[src/rtl/ps2_key_ctrl_if.sv]
// FIFO-side bus of the PS/2 key controller: head byte, non-empty flag,
// overflow flag and the active-low pop strobe returned to the FIFO.
interface ps2_key_ctrl_if;
    logic [7:0] ps2_data;
    logic       ps2_ready;
    logic       ps2_overflow;
    logic       ps2_rdn;

    modport master (
        input  ps2_data,
        input  ps2_ready,
        input  ps2_overflow,
        output ps2_rdn
    );

    modport slave (
        output ps2_data,
        output ps2_ready,
        output ps2_overflow,
        input  ps2_rdn
    );
endinterface

[src/rtl/ps2_key_ctrl.sv]
// PS/2 key controller: drains a keyboard FIFO, decodes E0/F0 prefixed scan codes
// into key events and a held-key bitmap. Define PS2_KEY_TIMEOUT_EN for prefix expiry.
module ps2_key_ctrl #(
    parameter int unsigned GAP_CYCLES     = 2,
    parameter int unsigned TIMEOUT_CYCLES = 500000
) (
    input  logic           clk,
    input  logic           clrn,
    ps2_key_ctrl_if.master fifo,
    output logic           key_valid,
    output logic [7:0]     key_code,
    output logic           key_break,
    output logic           key_ext,
    output logic [7:0]     key_state,
    output logic [7:0]     last_make,
    output logic           ovf_err,
    input  logic           clr_ovf
);
    typedef enum logic [1:0] {
        ST_IDLE = 2'd0,
        ST_POP  = 2'd1,
        ST_GAP  = 2'd2
    } state_e;

    localparam logic [3:0] GAP_LAST = 4'(GAP_CYCLES - 1);
    localparam logic [7:0] BYTE_EXT = 8'hE0;
    localparam logic [7:0] BYTE_BRK = 8'hF0;

    // Held-key bit for a scan code; codes outside the map give an empty mask.
    function automatic logic [7:0] key_mask(input logic [7:0] code, input logic ext);
        logic [7:0] m;
        m = 8'h00;
        if (ext) begin
            case (code)
                8'h75:   m = 8'h10;
                8'h6B:   m = 8'h20;
                8'h72:   m = 8'h40;
                8'h74:   m = 8'h80;
                default: m = 8'h00;
            endcase
        end else begin
            case (code)
                8'h1D:   m = 8'h08;
                8'h1C:   m = 8'h04;
                8'h1B:   m = 8'h02;
                8'h23:   m = 8'h01;
                default: m = 8'h00;
            endcase
        end
        return m;
    endfunction

    state_e     state_q, state_d;
    logic [7:0] byte_q, byte_d;
    logic [3:0] gap_cnt_q, gap_cnt_d;
    logic       rdn_q, rdn_d;
    logic       ext_pend_q, ext_pend_d;
    logic       brk_pend_q, brk_pend_d;
    logic       key_valid_q, key_valid_d;
    logic [7:0] key_code_q, key_code_d;
    logic       key_break_q, key_break_d;
    logic       key_ext_q, key_ext_d;
    logic [7:0] key_state_q, key_state_d;
    logic [7:0] last_make_q, last_make_d;
    logic       ovf_err_q, ovf_err_d;
    logic       ovf_prev_q, ovf_prev_d;
    logic       capture_s;
    logic       ovf_rise_s;
    logic [7:0] mask_s;

`ifdef PS2_KEY_TIMEOUT_EN
    localparam logic [19:0] TO_LAST = 20'(TIMEOUT_CYCLES - 1);
    logic [19:0] to_cnt_q, to_cnt_d;
`endif

    // State register for the pop sequencer, decoder and status flags.
    always_ff @(posedge clk or negedge clrn) begin
        if (!clrn) begin
            state_q     <= ST_IDLE;
            byte_q      <= 8'h00;
            gap_cnt_q   <= 4'd0;
            rdn_q       <= 1'b1;
            ext_pend_q  <= 1'b0;
            brk_pend_q  <= 1'b0;
            key_valid_q <= 1'b0;
            key_code_q  <= 8'h00;
            key_break_q <= 1'b0;
            key_ext_q   <= 1'b0;
            key_state_q <= 8'h00;
            last_make_q <= 8'h00;
            ovf_err_q   <= 1'b0;
            ovf_prev_q  <= 1'b0;
`ifdef PS2_KEY_TIMEOUT_EN
            to_cnt_q    <= 20'd0;
`endif
        end else begin
            state_q     <= state_d;
            byte_q      <= byte_d;
            gap_cnt_q   <= gap_cnt_d;
            rdn_q       <= rdn_d;
            ext_pend_q  <= ext_pend_d;
            brk_pend_q  <= brk_pend_d;
            key_valid_q <= key_valid_d;
            key_code_q  <= key_code_d;
            key_break_q <= key_break_d;
            key_ext_q   <= key_ext_d;
            key_state_q <= key_state_d;
            last_make_q <= last_make_d;
            ovf_err_q   <= ovf_err_d;
            ovf_prev_q  <= ovf_prev_d;
`ifdef PS2_KEY_TIMEOUT_EN
            to_cnt_q    <= to_cnt_d;
`endif
        end
    end

    // Next-state: FIFO pop sequencing, byte parsing, timeout and overflow handling.
    always_comb begin
        state_d     = state_q;
        byte_d      = byte_q;
        gap_cnt_d   = gap_cnt_q;
        rdn_d       = 1'b1;
        ext_pend_d  = ext_pend_q;
        brk_pend_d  = brk_pend_q;
        key_valid_d = 1'b0;
        key_code_d  = key_code_q;
        key_break_d = key_break_q;
        key_ext_d   = key_ext_q;
        key_state_d = key_state_q;
        last_make_d = last_make_q;
        ovf_err_d   = ovf_err_q;
        ovf_prev_d  = fifo.ps2_overflow;
        capture_s   = 1'b0;
        ovf_rise_s  = fifo.ps2_overflow & ~ovf_prev_q;
        mask_s      = key_mask(byte_q, ext_pend_q);

`ifdef PS2_KEY_TIMEOUT_EN
        // Evaluated before the parser so a prefix arriving in POP still wins.
        to_cnt_d = to_cnt_q;
        if (state_q == ST_IDLE && fifo.ps2_ready) begin
            to_cnt_d = 20'd0;
        end else if (ext_pend_q || brk_pend_q) begin
            if (to_cnt_q == TO_LAST) begin
                to_cnt_d   = 20'd0;
                ext_pend_d = 1'b0;
                brk_pend_d = 1'b0;
            end else begin
                to_cnt_d = to_cnt_q + 20'd1;
            end
        end else begin
            to_cnt_d = 20'd0;
        end
`endif

        case (state_q)
            ST_IDLE: begin
                if (fifo.ps2_ready) begin
                    capture_s = 1'b1;
                    byte_d    = fifo.ps2_data;
                    rdn_d     = 1'b0;
                    state_d   = ST_POP;
                end else begin
                    state_d = ST_IDLE;
                end
            end
            ST_POP: begin
                state_d   = ST_GAP;
                gap_cnt_d = 4'd0;
                if (byte_q == BYTE_EXT) begin
                    ext_pend_d = 1'b1;
                end else if (byte_q == BYTE_BRK) begin
                    brk_pend_d = 1'b1;
                end else begin
                    key_valid_d = 1'b1;
                    key_code_d  = byte_q;
                    key_break_d = brk_pend_q;
                    key_ext_d   = ext_pend_q;
                    ext_pend_d  = 1'b0;
                    brk_pend_d  = 1'b0;
                    if (brk_pend_q) begin
                        key_state_d = key_state_q & ~mask_s;
                    end else begin
                        key_state_d = key_state_q | mask_s;
                        last_make_d = byte_q;
                    end
                end
            end
            ST_GAP: begin
                if (gap_cnt_q == GAP_LAST) begin
                    gap_cnt_d = 4'd0;
                    state_d   = ST_IDLE;
                end else begin
                    gap_cnt_d = gap_cnt_q + 4'd1;
                end
            end
            default: begin
                state_d   = ST_IDLE;
                gap_cnt_d = 4'd0;
            end
        endcase

        // Overflow invalidates everything decoded so far; the sequencer keeps draining.
        if (ovf_rise_s) begin
            ovf_err_d   = 1'b1;
            key_state_d = 8'h00;
            ext_pend_d  = 1'b0;
            brk_pend_d  = 1'b0;
        end else if (clr_ovf) begin
            ovf_err_d = 1'b0;
        end else begin
            ovf_err_d = ovf_err_q;
        end
    end

    assign fifo.ps2_rdn = rdn_q;
    assign key_valid    = key_valid_q;
    assign key_code     = key_code_q;
    assign key_break    = key_break_q;
    assign key_ext      = key_ext_q;
    assign key_state    = key_state_q;
    assign last_make    = last_make_q;
    assign ovf_err      = ovf_err_q;
endmodule

[src/flat_wrapper.sv]
// flat-port wrapper written by rule: the top's interface ports become plain ports
module ps2_key_ctrl_flat 
#(
    parameter int unsigned GAP_CYCLES     = 2,
    parameter int unsigned TIMEOUT_CYCLES = 500000
)
  (clk, clrn, key_valid, key_code, key_break, key_ext, key_state, last_make, ovf_err, clr_ovf, fifo_ps2_data, fifo_ps2_ready, fifo_ps2_overflow, fifo_ps2_rdn);
  ps2_key_ctrl_if fifo_i ();
  input  logic clk;
  input  logic clrn;
  output logic key_valid;
  output logic [7:0] key_code;
  output logic key_break;
  output logic key_ext;
  output logic [7:0] key_state;
  output logic [7:0] last_make;
  output logic ovf_err;
  input  logic clr_ovf;
  input wire logic [$bits(fifo_i.ps2_data)-1:0] fifo_ps2_data;
  input wire logic [$bits(fifo_i.ps2_ready)-1:0] fifo_ps2_ready;
  input wire logic [$bits(fifo_i.ps2_overflow)-1:0] fifo_ps2_overflow;
  output wire logic [$bits(fifo_i.ps2_rdn)-1:0] fifo_ps2_rdn;
  assign fifo_i.ps2_data = fifo_ps2_data;
  assign fifo_i.ps2_ready = fifo_ps2_ready;
  assign fifo_i.ps2_overflow = fifo_ps2_overflow;
  assign fifo_ps2_rdn = fifo_i.ps2_rdn;
  ps2_key_ctrl #(.GAP_CYCLES(GAP_CYCLES), .TIMEOUT_CYCLES(TIMEOUT_CYCLES)) u_core (.clk(clk), .clrn(clrn), .fifo(fifo_i), .key_valid(key_valid), .key_code(key_code), .key_break(key_break), .key_ext(key_ext), .key_state(key_state), .last_make(last_make), .ovf_err(ovf_err), .clr_ovf(clr_ovf));
endmodule
[config.mk]
export PLATFORM = ihp-sg13g2
export DESIGN_NAME = ps2_key_ctrl_flat
export DESIGN_NICKNAME = d
export VERILOG_FILES = /design/src/rtl/ps2_key_ctrl_if.sv /design/src/rtl/ps2_key_ctrl.sv /design/src/flat_wrapper.sv
export SDC_FILE = /design/constraint.sdc
export NUM_CORES = 1
export LEC_CHECK = 0
export ABC_AREA = 1
export ABC_CLOCK_PERIOD_IN_PS = 2300
export BUFFER_PORTS_ARGS = -buffer_cell sg13g2_buf_2
export CAP_MARGIN = 40
export CORE_UTILIZATION = 43
export DETAILED_ROUTE_END_ITERATION = 12
export HOLD_SLACK_MARGIN = 0.15
export PLACE_DENSITY = 0.74
export SLEW_MARGIN = 10
export SYNTH_ARGS = -nofsm -noshare
export SYNTH_HDL_FRONTEND = slang
export SYNTH_SLANG_ARGS = --single-unit
[constraint.sdc]
create_clock -name clk -period 2.3 [get_ports clk]
set_input_delay 0 -clock clk [delete_from_list [all_inputs] [get_ports clk]]
set_output_delay 0 -clock clk [all_outputs]
set_load 0.02 [all_outputs]
==> flow_summary.ini <==
[placed_design]
dp_hpwl_mm = 5.35
port_buffers = 41
gp_congestion = 0.501
place_inst = 306

[power_and_ir_drop]
switching_share_pct = 27.9
switching_power_uw = 722
vdd_drop_max_mv = 4.99
pwr_density_cell_nw_per_um2 = 551
power_frac_seq_pct = 61.2
leakagePower_nw = 297
clkPwrFrac_pct = 12.1
combPwrFrac_pct = 26.7
p_int_mw = 1.87

[clock_tree]
cts_made_buffers = 9
cts_tree = built
hold_buffers = 13
path_clk_slew_ns = 0.05
post-cts-setup-buffer-count = 0
cts-root-buf = buf_4
htree_levels = 3
postCtsResizedCells = 0
clk_latency_ns = 0.23
max-clock-path-buffers = 2
clock_sink_count = 46

[job]
drv_cap = 0

[logic_synthesis]
netlist_top_cells_area = dfrbpq_1 57%, nand2_1 11%, nor2_1 6.4%, inv_1 4.0%, nand3_1 3.4%
yosysUniqueCellTypes = 23
ys.warnings.count = 1
netlist_area_um2 = 3980
yosysTopAreaCell = dfrbpq_1
postSynthNetCount = 268
synth.top_cell.area_share_pct = 56.6
ys_seq_area_share_pct = 56.6
synth-seq-cells = 46
synth_cells = 255
syn_avg_cell_area_um2 = 15.6

[sta]
hold_viol_final = 0
rsz0062_at_grt = false
finalCritPeriodShare_pct = 60.5
slew_headroom_pct = 90.0
fin_setup_tns_ns = 0
slew_viol_final = 0
finalClockSkew_ns = 0.00530
finalCriticalPeriod_ns = 1.39
setup_viol = 0
worstMarginPinSlew_ns = 0.250
drv_fanout = 0
fmax_mhz = 718

[cells_and_area]
mostFrequentLayoutCell = nand2_1
diodes = 0
final_nets = 343
syn_to_final_growth_pct = 18.1
final_cell_mix = 61 x nand2_1, 46 x dfrbpq_1, 41 x buf_2
final_cells = 330
drive_above_1_share_pct = 19.7

[grt]
overflow = 0
grtUsagemetal2_pct = 16.0
grt_antenna_before_repair = 0
grt_max_degree = 9
grt_pass1_vias = 1859
grt.total_usage_pct = 5.91
grt_pass1_wl_mm = 11.5
use_metal4_pct = 0
grt_util_metal3_pct = 8.65
busiest_layer = Metal2

[floorplanning]
taps = 0
rows = 25
core_region_area_um2 = 9070
die_area_um2 = 17200
die_h_um = 131
pin_count = 42
die_x_um = 131
initial_core_util_pct = 43.9

[setup_path]
cp.arrival_ns = 1.51
path_max_fanout = 8
cp-end-kind = flop
rrSetupSlack_ns = 0.91
setup.worst_path.start_class = flop
critPathRequiredTime_ns = 2.42
crit_type = reg2reg

[run_status]
outcome = finished clean

[drt]
drc = 0
via_count = 1805
routed_wl_mm = 7.02
drt-initial-drc-count = 134
first_pass_iters = 4
postRouteAntennaNets = 0
routed_via_density = 5.47
wire_per_inst_um = 21.3

[worst_hold_path]
hp-class = in2reg
metrics by stage:
stage | power [mW] | util [%] | hold slack [ns] | setup WS (ns) | instance area, um^2
after floorplan | 2.05 | - | 0.0322 | 1.38 | 3980
after global placement | 2.26 | 48.0 | 0.0972 | 1.05 | 4350
after detailed placement | 2.28 | 48.0 | 0.0985 | 0.949 | 4350
after CTS | 2.62 | 51.9 | 0.226 | 0.906 | 4700
after global routing | 2.74 | 51.9 | 0.220 | 0.798 | 4700
final | 2.59 | 51.9 | 0.237 | 0.908 | 4700
final timing paths:
| kind | startpoint | end | cells after the start |
|---|---|---|---|
| worst min register to register | u_core.last_make[6] | u_core.last_make[6] | 2 |
| min in group asynchronous | clrn | u_core.ovf_prev_q | 2 |
| worst max-delay path | u_core.byte_q[6] | u_core.key_state[0] | 9 |
| worst min-delay path | fifo_ps2_overflow | u_core.ovf_prev_q | 2 |
| worst max register to register | u_core.byte_q[6] | u_core.key_state[0] | 9 |
| max in group asynchronous | clrn | u_core.byte_q[4] | 5 |
Yosys cell counts:
cell type	number
nand2_1	61
dfrbpq_1	46
nor2_1	35
inv_1	29
nand3_1	15
a21oi_1	13
o21ai_1	13
nor3_1	10
nor2_2	7
nor2b_1	6
nand2_2	3
nand2b_1	3
buf_8	2
inv_2	2
inv_4	2
a22oi_1	1
and3_1	1
buf_1	1
buf_16	1
buf_4	1
mux2_1	1
nor3_2	1
xnor2_1	1
state kept, by name (all words and copies together), names as in the netlist, 2 cells and up:
| signal | flops |
|---|---|
| u_core.byte_q | 8 |
| u_core.gap_cnt_q | 4 |
| u_core.key_code | 8 |
| u_core.key_state | 8 |
| u_core.last_make | 8 |
| u_core.state_q | 2 |
critical path: stages, from the launching register on:
cell and delay [ns]:
dfrbpq_1 0.25, nand2_1 0.10, nand2b_1 0.12, nor2_2 0.09, nor2_2 0.06, nand2_2 0.09, buf_1 0.18, buf_1 0.19
nand3_1 0.12, nand2_1 0.06
power groups by stage:
| stage | Clock [mW] | Combinational, mW | Sequential [mW] |
|---|---|---|---|
| 2_1_floorplan | 0 | 0.387 | 1.66 |
| 3_3_place_gp | 0 | 0.666 | 1.60 |
| 3_5_place_dp | 0 | 0.676 | 1.60 |
| 4_1_cts | 0.322 | 0.703 | 1.59 |
| 5_1_grt | 0.354 | 0.775 | 1.61 |
| 6_report | 0.315 | 0.692 | 1.59 |
logic make-up after synthesis:
group / synth area share, %
flip-flops: 56.6
multiplexers: 0.455
XOR/XNOR: 0.364
buffers and inverters: 7.74
AND/OR/NAND/NOR: 28.7
AO/OA/AOI/OAI: 6.19
area by class of cell:
class / count / area [um^2]
repair buffers: 69 / 693
flip-flops and latches: 46 / 2250
clock buffers: 9 / 131
clock inverters: 2 / 10.9
fillers: 525 / 4370
multi-input cells: 171 / 1420
inverters: 33 / 194
per-layer routing:
metal / part of all wire [%] / wire [um] / up-vias
Metal4: 1.4 / 99 / 0
Metal1: - / - / 988
Metal2: 57 / 3970 / 795
Metal3: 42 / 2960 / 22
Metal5: 0 / 0 / -
(Power assumes the default switching activity.)
